===== config.mk =====
export PLATFORM = asap7
export DESIGN_NAME = fruit_move
export DESIGN_NICKNAME = d
export VERILOG_FILES = /design/src/rtl/fruit_move.sv
export SDC_FILE = /design/constraint.sdc
export NUM_CORES = 1
export LEC_CHECK = 0
export ABC_AREA = 1
export BUFFER_PORTS_ARGS = -buffer_cell BUFx2_ASAP7_75t_R
export CAP_MARGIN = 0
export CORE_ASPECT_RATIO = 0.9
export CORE_UTILIZATION = 55
export CORNER = BC
export CTS_CLUSTER_DIAMETER = 15
export DETAILED_ROUTE_END_ITERATION = 7
export GPL_ROUTABILITY_DRIVEN = 0
export PLACE_DENSITY = 0.8
export SYNTH_ARGS = -nofsm -noshare
export SYNTH_HDL_FRONTEND = slang
export SYNTH_SLANG_ARGS = --single-unit

===== constraint.sdc =====
# times in ps, capacitances in fF
create_clock -name clk -period 585 [get_ports clk]
set_input_delay 146.25 -clock clk [delete_from_list [all_inputs] [get_ports clk]]
set_output_delay 146.25 -clock clk [all_outputs]
set_load 3 [all_outputs]

===== src/rtl/fruit_move.sv =====
`default_nettype none
// ============================================================================
//  Module   : fruit_move
//  Purpose  : Per-frame motion controller for the hanging fruit object.
//             The fruit hangs at a fixed position until the player touches
//             it, then falls under constant gravity with a speed ceiling.
//             A falling fruit that hits an enemy is removed and reports one
//             enemy kill. A fruit that reaches the floor is removed with no
//             kill. After a removal the fruit stays hidden for RESPAWN_FRAMES
//             frames and then hangs again at its start position.
//  Ports    : clk              in   system clock
//             resetN           in   asynchronous active-low reset
//             startOfFrame     in   one-cycle pulse per video frame
//             pause            in   1 = freeze motion and state
//             playerHitFruit   in   player/fruit pixel collision, any cycle
//             fruitHitEnemy    in   fruit/enemy pixel collision, any cycle
//             topLeftX   [10:0] out  fruit top-left X, pixels (constant)
//             topLeftY   [10:0] out  fruit top-left Y, pixels
//             fruitVisible     out  1 unless the fruit is hidden
//             falling          out  1 while the fruit is falling
//             enemyKilledPulse out  one-clk pulse when the falling fruit
//                                   hits an enemy
//  Revision : 1.0  initial release
// ============================================================================
module fruit_move #(
    parameter logic [10:0] INITIAL_X              = 11'd280,
    parameter logic [10:0] INITIAL_Y              = 11'd185,
    parameter int          FIXED_POINT_MULTIPLIER = 64,
    parameter int          Y_ACCEL                = 4,
    parameter int          MAX_Y_SPEED            = 256,
    parameter logic [10:0] FLOOR_Y                = 11'd440,
    parameter logic [7:0]  RESPAWN_FRAMES         = 8'd120
) (
    input  logic        clk,
    input  logic        resetN,
    input  logic        startOfFrame,
    input  logic        pause,
    input  logic        playerHitFruit,
    input  logic        fruitHitEnemy,
    output logic [10:0] topLeftX,
    output logic [10:0] topLeftY,
    output logic        fruitVisible,
    output logic        falling,
    output logic        enemyKilledPulse
);

    // Sub-pixel scale is a power of two, so pixel <-> fixed-point is a shift.
    localparam int c_FP_SHIFT = $clog2(FIXED_POINT_MULTIPLIER);

    localparam logic signed [16:0] c_INITIAL_YFP = 17'({6'd0, INITIAL_Y} << c_FP_SHIFT);
    localparam logic signed [16:0] c_FLOOR_YFP   = 17'({6'd0, FLOOR_Y}   << c_FP_SHIFT);
    localparam logic [8:0]         c_Y_ACCEL     = 9'(Y_ACCEL);
    localparam logic [8:0]         c_MAX_SPEED   = 9'(MAX_Y_SPEED);

    typedef enum logic [1:0] {
        ST_HANGING = 2'd0,
        ST_FALLING = 2'd1,
        ST_HIDDEN  = 2'd2
    } state_t;

    state_t             r_state;
    logic signed [16:0] r_yFp;          // vertical position, fixed-point units
    logic [8:0]         r_speed;        // vertical speed, fixed-point units/frame
    logic [7:0]         r_counter;      // hidden frames still to go
    logic               r_hitLatch;     // player touched fruit this frame
    logic               r_enemyLatch;   // fruit touched an enemy this frame
    logic               r_visible;
    logic               r_falling;
    logic               r_enemyKilledPulse;

    logic [9:0]         w_speedSum;
    logic [8:0]         w_newSpeed;
    logic signed [16:0] w_newYFp;
    logic               w_reachedFloor;

    // ------------------------------------------------------------------------
    // Gravity step for one falling frame: accelerate with a ceiling, then move
    // by the new speed.
    // ------------------------------------------------------------------------
    always_comb begin
        w_speedSum = {1'b0, r_speed} + {1'b0, c_Y_ACCEL};
        if (w_speedSum > {1'b0, c_MAX_SPEED}) begin
            w_newSpeed = c_MAX_SPEED;
        end else begin
            w_newSpeed = w_speedSum[8:0];
        end
        w_newYFp = r_yFp + $signed({8'd0, w_newSpeed});
        // floor(y / 64) >= FLOOR_Y is the same test as y >= FLOOR_Y * 64,
        // which avoids shifting the new position down first.
        w_reachedFloor = (w_newYFp >= c_FLOOR_YFP);
    end

    // ------------------------------------------------------------------------
    // Collision latches. Collisions are pixel-level and can arrive on any
    // cycle, so they are collected over the frame and consumed at the next
    // startOfFrame. On the startOfFrame cycle itself the latch restarts with
    // only that cycle's collision, so a hit coincident with the pulse counts
    // towards the following frame. The clear happens even while paused.
    // ------------------------------------------------------------------------
    always_ff @(posedge clk or negedge resetN) begin
        if (!resetN) begin
            r_hitLatch   <= 1'b0;
            r_enemyLatch <= 1'b0;
        end else if (startOfFrame) begin
            r_hitLatch   <= r_visible & playerHitFruit;
            r_enemyLatch <= r_visible & fruitHitEnemy;
        end else begin
            r_hitLatch   <= r_hitLatch   | (r_visible & playerHitFruit);
            r_enemyLatch <= r_enemyLatch | (r_visible & fruitHitEnemy);
        end
    end

    // ------------------------------------------------------------------------
    // Motion state machine, advanced once per unpaused frame.
    // ------------------------------------------------------------------------
    always_ff @(posedge clk or negedge resetN) begin
        if (!resetN) begin
            r_state            <= ST_HANGING;
            r_yFp              <= c_INITIAL_YFP;
            r_speed            <= 9'd0;
            r_counter          <= 8'd0;
            r_visible          <= 1'b1;
            r_falling          <= 1'b0;
            r_enemyKilledPulse <= 1'b0;
        end else begin
            r_enemyKilledPulse <= 1'b0;

            if (startOfFrame && !pause) begin
                case (r_state)
                    ST_HANGING: begin
                        // An enemy touching a hanging fruit is deliberately
                        // ignored; only the player can release it.
                        if (r_hitLatch) begin
                            r_state   <= ST_FALLING;
                            r_speed   <= 9'd0;
                            r_falling <= 1'b1;
                        end
                    end

                    ST_FALLING: begin
                        // An enemy hit wins over the gravity step of the
                        // same frame: the fruit disappears where it is.
                        if (r_enemyLatch) begin
                            r_state            <= ST_HIDDEN;
                            r_counter          <= RESPAWN_FRAMES;
                            r_visible          <= 1'b0;
                            r_falling          <= 1'b0;
                            r_enemyKilledPulse <= 1'b1;
                        end else begin
                            r_speed <= w_newSpeed;
                            if (w_reachedFloor) begin
                                // Park exactly on the floor line so the last
                                // reported Y is the floor, not an overshoot.
                                r_yFp     <= c_FLOOR_YFP;
                                r_state   <= ST_HIDDEN;
                                r_counter <= RESPAWN_FRAMES;
                                r_visible <= 1'b0;
                                r_falling <= 1'b0;
                            end else begin
                                r_yFp <= w_newYFp;
                            end
                        end
                    end

                    ST_HIDDEN: begin
                        // Leaving on the frame the count hits zero keeps the
                        // fruit invisible for exactly RESPAWN_FRAMES frames.
                        r_counter <= r_counter - 8'd1;
                        if (r_counter == 8'd1) begin
                            r_state   <= ST_HANGING;
                            r_yFp     <= c_INITIAL_YFP;
                            r_speed   <= 9'd0;
                            r_visible <= 1'b1;
                        end
                    end

                    default: begin
                        r_state   <= ST_HANGING;
                        r_yFp     <= c_INITIAL_YFP;
                        r_speed   <= 9'd0;
                        r_visible <= 1'b1;
                        r_falling <= 1'b0;
                    end
                endcase
            end
        end
    end

    // ------------------------------------------------------------------------
    // Outputs. The pixel Y is the integer part of the fixed-point position;
    // taking the 11 bits above the fraction is the floored arithmetic shift
    // truncated to the output width.
    // ------------------------------------------------------------------------
    assign topLeftX         = INITIAL_X;
    assign topLeftY         = r_yFp[c_FP_SHIFT +: 11];
    assign fruitVisible     = r_visible;
    assign falling          = r_falling;
    assign enemyKilledPulse = r_enemyKilledPulse;

endmodule
`default_nettype wire

### Word level (Yosys, flattened, before mapping)

Cells that the tools add are included.

| word-level totals | value |
|---|---|
| register bits after elaboration | 41 |
| bits in latches | 0 |
| bits in writable memories | 0 |
| bits in read-only memories | 0 |
| memories kept | 0 |

| operators by class | value |
|---|---|
| add/subtract/negate cells | 3 |
| multipliers | 0 |
| divide/modulo/power cells | 0 |
| magnitude comparators | 2 |
| eq/ne operators | 7 |
| shift-type cells | 0 |
| multiplexer cells | 28 |
| bitwise operators | 6 |
| reductions and logical operators | 10 |

Operators with widths:

| kind | number |
|---|---|
| $mux 17 | 3 |
| $pmux 17 s3 | 1 |
| $mux 9 | 4 |
| $pmux 9 s3 | 1 |
| $reduce_and 4->1 | 5 |
| $add 17x10->17 | 1 |
| $ge 17x16->1 const B | 1 |
| $mux 8 | 2 |
| $pmux 8 s2 | 1 |
| $add 9x3->10 const B | 1 |
| $gt 10x9->1 const B | 1 |
| $mux 1 | 9 |
| $eq 8x1->1 const B | 1 |
| $mux 2 | 4 |
| $sub 8x1->8 const B | 1 |
| $ne 2x2->1 const B | 3 |
| $pmux 1 s3 | 2 |
| $pmux 2 s3 | 1 |
| $ne 3x3->1 const B | 1 |
| $reduce_and 3->1 | 1 |
| $and 1x1->1 | 2 |
| $eq 2x1->1 const B | 1 |
| $eq 2x2->1 const B | 1 |
| $logic_not 2->1 | 1 |
| 5 further kinds | 7 |

### Depth between registers and ports, before layout

Gate-level depths: netlist of run 1.

| logic depth | value |
|---|---|
| depth after elaboration | 8 |
| depth in mapped cells | 23 |
| depth with buffers taken out | 23 |

### Worst setup path after synthesis of run 1

Ideal clock, no wire load.

| path | value |
|---|---|
| kind | register to register |
| from | register r_speed[2] |
| to | register r_counter[0] |
| data arrival time | 448.2 ps |
| data required time | 578.7 ps |
| setup slack | 130.5 ps |
| stages on the path, launching flop included | 21 |
| path buffers | 0 |
| period minus slack after synthesis | 454.5 ps |
| cells stage by stage | DFFASRHQNx1 -> NOR2x2 -> NAND2x2 -> OAI21x1 -> INVx2 -> NAND2x1 -> FAx1 -> FAx1 -> INVx1 -> NAND3x1 -> AOI21x1 -> AOI21x1 -> NOR2x1 -> XOR2x2 -> NOR2x1 -> AOI21x1 -> INVx1 -> OAI21x1 -> AOI21x1 -> AOI21x1 -> NOR2x1 |

| on the way | value |
|---|---|
| word-level cells in the longest chain between the ends | 7 |

RTL lines:

| what | line | text |
|---|---|---|
| start, declared | 63 | `logic [8:0] r_speed;` |
| start signal, assigned | 150 | `r_speed <= w_newSpeed;` |
| $add 9x3->10 * | 81 | `w_speedSum = {1'b0, r_speed} + {1'b0, c_Y_ACCEL};` |
| $gt 10x9->1 | 82 | `if (w_speedSum > {1'b0, c_MAX_SPEED}) begin` |
| $mux 9 * | 82 |  |
| $add 17x10->17 * | 87 | `w_newYFp = r_yFp + $signed({8'd0, w_newSpeed});` |
| $ge 17x16->1 * | 90 | `w_reachedFloor = (w_newYFp >= c_FLOOR_YFP);` |
| $ne 3x3->1 (no line) * | - |  |
| $reduce_and 3->1 (no line) * | - |  |
| end signal, assigned | 168 | `r_counter <= r_counter - 8'd1;` |
| end, declared | 64 | `logic [7:0] r_counter;` |

Mark *: on every way between the ends. The rest lies on a longest branch, timed or not.
A chain may end at the register's enable or synchronous reset.

### Final worst setup path of run 1

| path | value |
|---|---|
| from | register r_speed[2] |
| to | register r_counter[1] |

Same word-level chain as after synthesis.

==> impl_metrics.json, run 1 <==
{
  "yosysSeqAreaShare": 0.291,
  "start_util": 0.563,
  "hold_slack_ps": 39.3,
  "synth_top_area_cell": "DFFASRHQNx1",
  "first_pass_iters": 6,
  "clock-root-buffer": "BUFx2",
  "status": "completed",
  "syn_area_per_cell_um2": 0.122,
  "drive_above_1_share": 0.160,
  "area_growth_pct": 8.58,
  "p_int_uw": 231,
  "clkLatencyLatePin_ps": 42,
  "num_rows": 34,
  "core-area_um2": 94.7,
  "synthDistinctLibCells": 29,
  "vias_per_cell": 6.50,
  "synth_area_um2": 53.3,
  "postLayoutCoreUtil": 0.612,
  "synthAdderAreaFrac": 0.00765,
  "crit_type": "reg -> reg",
  "overflow": 0,
  "synth-simple-area-share": 0.290,
  "final-seq-area_um2": 15.5,
  "gr-usage-all-layers": 0.0864,
  "cts_buffers": 5,
  "grt_pass1_wl_um": 1560,
  "finalMaxSlewViolations": 0,
  "wire_per_inst_um": 1.71,
  "worst_slew_pin_slew_ps": 159,
  "synth_compound_area_frac": 0.231,
  "hold_class": "reg -> reg",
  "dr.first_iter.drc_count": 57,
  "combPwrFrac": 0.507,
  "period_share": 0.853,
  "p_per_area_mw_per_mm2": 7500,
  "ir_drop_uv": 2270,
  "cts_setup_buffers": 0,
  "power_frac_seq": 0.323,
  "ys_async_sr_fraction": 1.00,
  "syn_inst": 436,
  "critPathLaunchType": "register",
  "p_total_uw": 434,
  "htreeDepth": 2,
  "multi_input_area_um2": 32.0,
  "final_common_cell": "INVx1",
  "diodes": 0,
  "critPathMaxFanout": 10,
  "hold_buffers": 0,
  "setup_viol": 0,
  "min_from": "r_yFp[2]",
  "skew_ps": 4.93,
  "fin_crit_ps": 499,
  "synth_xor_area_frac": 0.0722,
  "r2r_start": "r_speed[2]",
  "synth_top_cells_by_area": "DFFASRHQNx1 29%, NOR2x1 8.9%, AOI21x1 8.1%",
  "ys_ff_latch": 41,
  "ys.flop_type": "DFFASRHQNx1",
  "leakage_uw": 0.0308,
  "grt_start_max_net_pins": 42,
  "ios": 31,
  "endpoint_kind": "register",
  "fp.dieW_um": 12.4,
  "dp_cells": 547,
  "cts_resized": 0,
  "ys.warnings.count": 1,
  "rsz0062_at_grt": "no",
  "clock_sink_count": 41,
  "final_cell_mix": "85 x INVx1, 54 x NOR2x1, 44 x TIEHIx1",
  "stdcell_count": 555,
  "switching_share": 0.468,
  "vias": 3609,
  "fillerInstances": 491,
  "cp.arrival_ps": 536,
  "relSlewSlack": 0.503,
  "finalHoldViolCount": 0,
  "cts_max_path_buffers": 2,
  "cp.required_ps": 622,
  "drv_cap": 0,
  "dp_hpwl_um": 787,
  "synth.top_cell.area_share": 0.291,
  "p_switching_uw": 203,
  "grt_pass1_vias": 3412,
  "routed_wl_um": 947,
  "detail-route-antenna-nets": 0,
  "fin_nets": 494,
  "port_buffers": 19,
  "synth_comb_area_leader": "simple AND/OR/NAND/NOR gates",
  "fmax_mhz": 2000,
  "fp.dieH_um": 11.3,
  "clockPowerShare": 0.170,
  "clkTransAtPathRegs_ps": 32,
  "drc": 0,
  "tns_ps": 0,
  "dieArea_um2": 140,
  "startpoint": "r_speed[2]",
  "cts_tree": "built"
}
-- cells by family after synthesis --
family,Yosys count
simple gates,147
buf+inv,112
compound gates,108
flops,41
xor+xnor,24
fa+ha+maj,2
other cells,2
-- per-layer routing --
layer  global-route usage  vias to the layer above  wire, µm
M2                  0.198                     1974       362
M5                 0.0175                        0        19
M4                 0.0208                       22        87
M3                  0.182                      192       478
M1                      -                     1421         -
M6                      0                        0         0
M7                      0                        -         0
-- power by group through the flow --
stage / clock network (µW) / logic (µW) / registers (µW)
global placement: 0 / 216 / 142
CTS: 74.4 / 220 / 140
finish: 73.8 / 220 / 140
detailed placement: 0 / 219 / 143
floorplan: 0 / 203 / 137
global route: 77.5 / 230 / 142
-- critical path, cell delays in order, from the launching register on --
cell         delay [ps]
DFFASRHQNx1          60
NOR2x2               19
NAND2x2              12
OAI21x1              34
INVx2                22
NAND2x1              17
FAx1                 28
FAx1                 43
INVx1                22
NAND3x1              20
AOI21x1              15
AOI21x1              19
NOR2x1               16
XOR2x2               31
NOR2x1               11
AOI21x1              14
INVx1                 9
OAI21x1              29
AOI21x1              37
NAND3x1              21
NAND2x1               8
-- path summary, 6_finish.rpt --
kind / to / slack, ps / depth (start not counted)
worst min-delay path: r_yFp[2] / 39 / 1
worst max-delay path: r_counter[1] / 86 / 20
worst min register to register: r_yFp[2] / 39 / 1
worst max register to register: r_counter[1] / 86 / 20
max in group asynchronous: r_yFp[9] / 391 / 1
min in group asynchronous: r_speed[7] / 122 / 1
-- synth_stat cells, types with 4 or more instances --
cell         count
AOI22x1          4
AND2x2          15
AND3x1          13
NAND2x1         28
XOR2x2          22
AO22x1           5
BUFx2           26
NOR2x1          54
INVx1           85
AND4x1           4
NOR3x1          13
AO21x1          17
AO32x1           8
OAI21x1         31
NAND3x1         12
AOI21x1         37
DFFASRHQNx1     41
-- per-stage QoR --
step | area [µm²] | setup slack (ps)
final | 57.9 | 85.9
after global placement | 57.0 | 105
after global routing | 57.9 | 62.9
after detailed placement | 57.0 | 93.6
after floorplan | 55.5 | 131
after CTS | 57.9 | 87.6
-- area by class of cell --
type	instances	share of cell area
Sequential cell	41	0.268
Timing Repair Buffer	19	0.0239
Clock buffer	7	0.0143
Tap cell	68	0.0342
Tie cell	52	0.0393
Inverter	86	0.0652
Clock inverter	1	0.00151
Multi-Input combinational cell	281	0.553
-- registers in the layout, indices dropped and copies added, names as in the netlist, 2 cells and up --
name       count
r_speed        9
r_yFp         17
r_state        2
r_counter      8
Note: power is estimated with default switching activity, not from simulation.
==> run 2: changes to the inputs <==
MAX_ROUTING_LAYER = M5   (was unset)
==> impl_metrics.json, run 2 (synthesis gave the netlist of run 1 again) <==
{
  "port_buffers": 19,
  "cp.required_ps": 623,
  "wire_per_inst_um": 1.71,
  "num_rows": 34,
  "final_common_cell": "INVx1",
  "core-area_um2": 94.7,
  "leakage_uw": 0.0308,
  "clock_sink_count": 41,
  "fmax_mhz": 1990,
  "fillerInstances": 490,
  "rsz0062_at_grt": "no",
  "tns_ps": 0,
  "diodes": 0,
  "clock-root-buffer": "BUFx2",
  "p_total_uw": 435,
  "drive_above_1_share": 0.160,
  "fin_crit_ps": 502,
  "crit_chain": "NOR2x2 > NAND2x2 > OAI21x1 > INVx2 > NAND2x1 > FAx1 > FAx1 > INVx1 > NAND3x1 > AOI21x1 > AOI21x1 > NOR2x1 > XOR2x2 > NOR2x1 > AOI21x1 > INVx1 > OAI21x1 > AOI21x1 > NAND3x1 > NAND2x1",
  "fp.dieH_um": 11.3,
  "cts_resized": 0,
  "grt_start_max_net_pins": 42,
  "setup_viol": 0,
  "largest_reg_flops": 17,
  "htreeDepth": 2,
  "dieArea_um2": 140,
  "cts_buffers": 5,
  "period_share": 0.858,
  "p_per_area_mw_per_mm2": 7500,
  "vias": 3659,
  "fp.dieW_um": 12.4,
  "skew_ps": 4.10,
  "cts_tree": "built",
  "clkLatencyLatePin_ps": 41,
  "grt_pass1_vias": 3396,
  "status": "completed",
  "critPathLaunchType": "register",
  "relSlewSlack": 0.468,
  "final_cell_mix": "85 x INVx1, 54 x NOR2x1, 44 x TIEHIx1",
  "crit_type": "reg -> reg",
  "endpoint_kind": "register",
  "top_register": "r_yFp",
  "slowest_delay_ps": 60,
  "gr-usage-all-layers": 0.113,
  "fin_nets": 494,
  "crit_slowest_cell": "DFFASRHQNx1",
  "vias_per_cell": 6.59,
  "cts_max_path_buffers": 2,
  "critPathMaxFanout": 10,
  "top_regs": "r_yFp x17, r_speed x9, r_counter x8",
  "ir_drop_uv": 1840,
  "grt_pass1_wl_um": 1580,
  "cp.arrival_ps": 539,
  "start_util": 0.563,
  "hold_class": "reg -> reg",
  "overflow": 0,
  "drv_cap": 0,
  "clkTransAtPathRegs_ps": 31,
  "area_growth_pct": 8.58,
  "worst_slew_pin_slew_ps": 170,
  "detail-route-antenna-nets": 0,
  "hold_buffers": 0,
  "cp_common_cell": "AOI21x1",
  "finalMaxSlewViolations": 0,
  "first_pass_iters": 4,
  "dr.first_iter.drc_count": 78,
  "finalHoldViolCount": 0,
  "dp_hpwl_um": 791,
  "cts_setup_buffers": 0,
  "routed_wl_um": 949,
  "ios": 31,
  "drc": 0
}
-- run 2: cell counts in the layout (fill, tap and decap cells not counted) --
No cell type changed its count.
-- run 2: layout make-up --
class	count	area, µm²	share of cell area
Multi-Input combinational cell	281	32.0	0.553
Sequential cell	41	15.5	0.268
Inverter	86	3.78	0.0652
Tie cell	52	2.27	0.0393
Tap cell	68	1.98	0.0342
Timing Repair Buffer	19	1.39	0.0239
Clock buffer	7	0.831	0.0143
Clock inverter	1	0.0875	0.00151
-- run 2: metal layers --
| layer | track usage | routed length, µm |
|---|---|---|
| M7 | - | 0 |
| M3 | 0.181 | 475 |
| M6 | - | 0 |
| M4 | 0.0179 | 77 |
| M2 | 0.205 | 373 |
| M5 | 0.0169 | 23 |
-- run 2: metrics by stage --
stage	util	cell area [µm²]	hold slack, ps	setup WS (ps)	cells
floorplan	-	55.5	38.1	131	486
global placement	0.602	57.0	39.3	105	547
detailed placement	0.602	57.0	39.6	93.1	547
CTS	0.612	57.9	39.6	86.5	555
global route	0.612	57.9	41.2	63.4	555
finish	0.612	57.9	39.8	83.2	555
-- run 2: where the power goes --
part / leakage, µW / switching [µW] / total, µW / internal (µW)
Sequential: 0.00453 / 27.8 / 140 / 113
Clock: 0.000739 / 37.6 / 73.6 / 36.0
Combinational: 0.0256 / 138 / 221 / 82.6
-- run 2: worst paths after layout --
path / from / endpoint / slack, ps / depth (start not counted)
worst max-delay path: r_speed[2] / r_counter[1] / 83 / 20
worst min-delay path: r_yFp[2] / r_yFp[2] / 40 / 1
worst max register to register: r_speed[2] / r_counter[1] / 83 / 20
worst min register to register: r_yFp[2] / r_yFp[2] / 40 / 1
max in group asynchronous: resetN / r_yFp[11] / 387 / 1
min in group asynchronous: resetN / r_speed[7] / 119 / 1
-- run 2: worst max-delay path, delay by kind of cell, from the launching register on --
kind	cells	cell delay [ps]
flip-flops	1	60
XOR/XNOR	1	32
adder cells (fa/ha/maj)	2	72
buffers and inverters	3	53
AO/OA/AOI/OAI	6	149
AND/OR/NAND/NOR	8	126
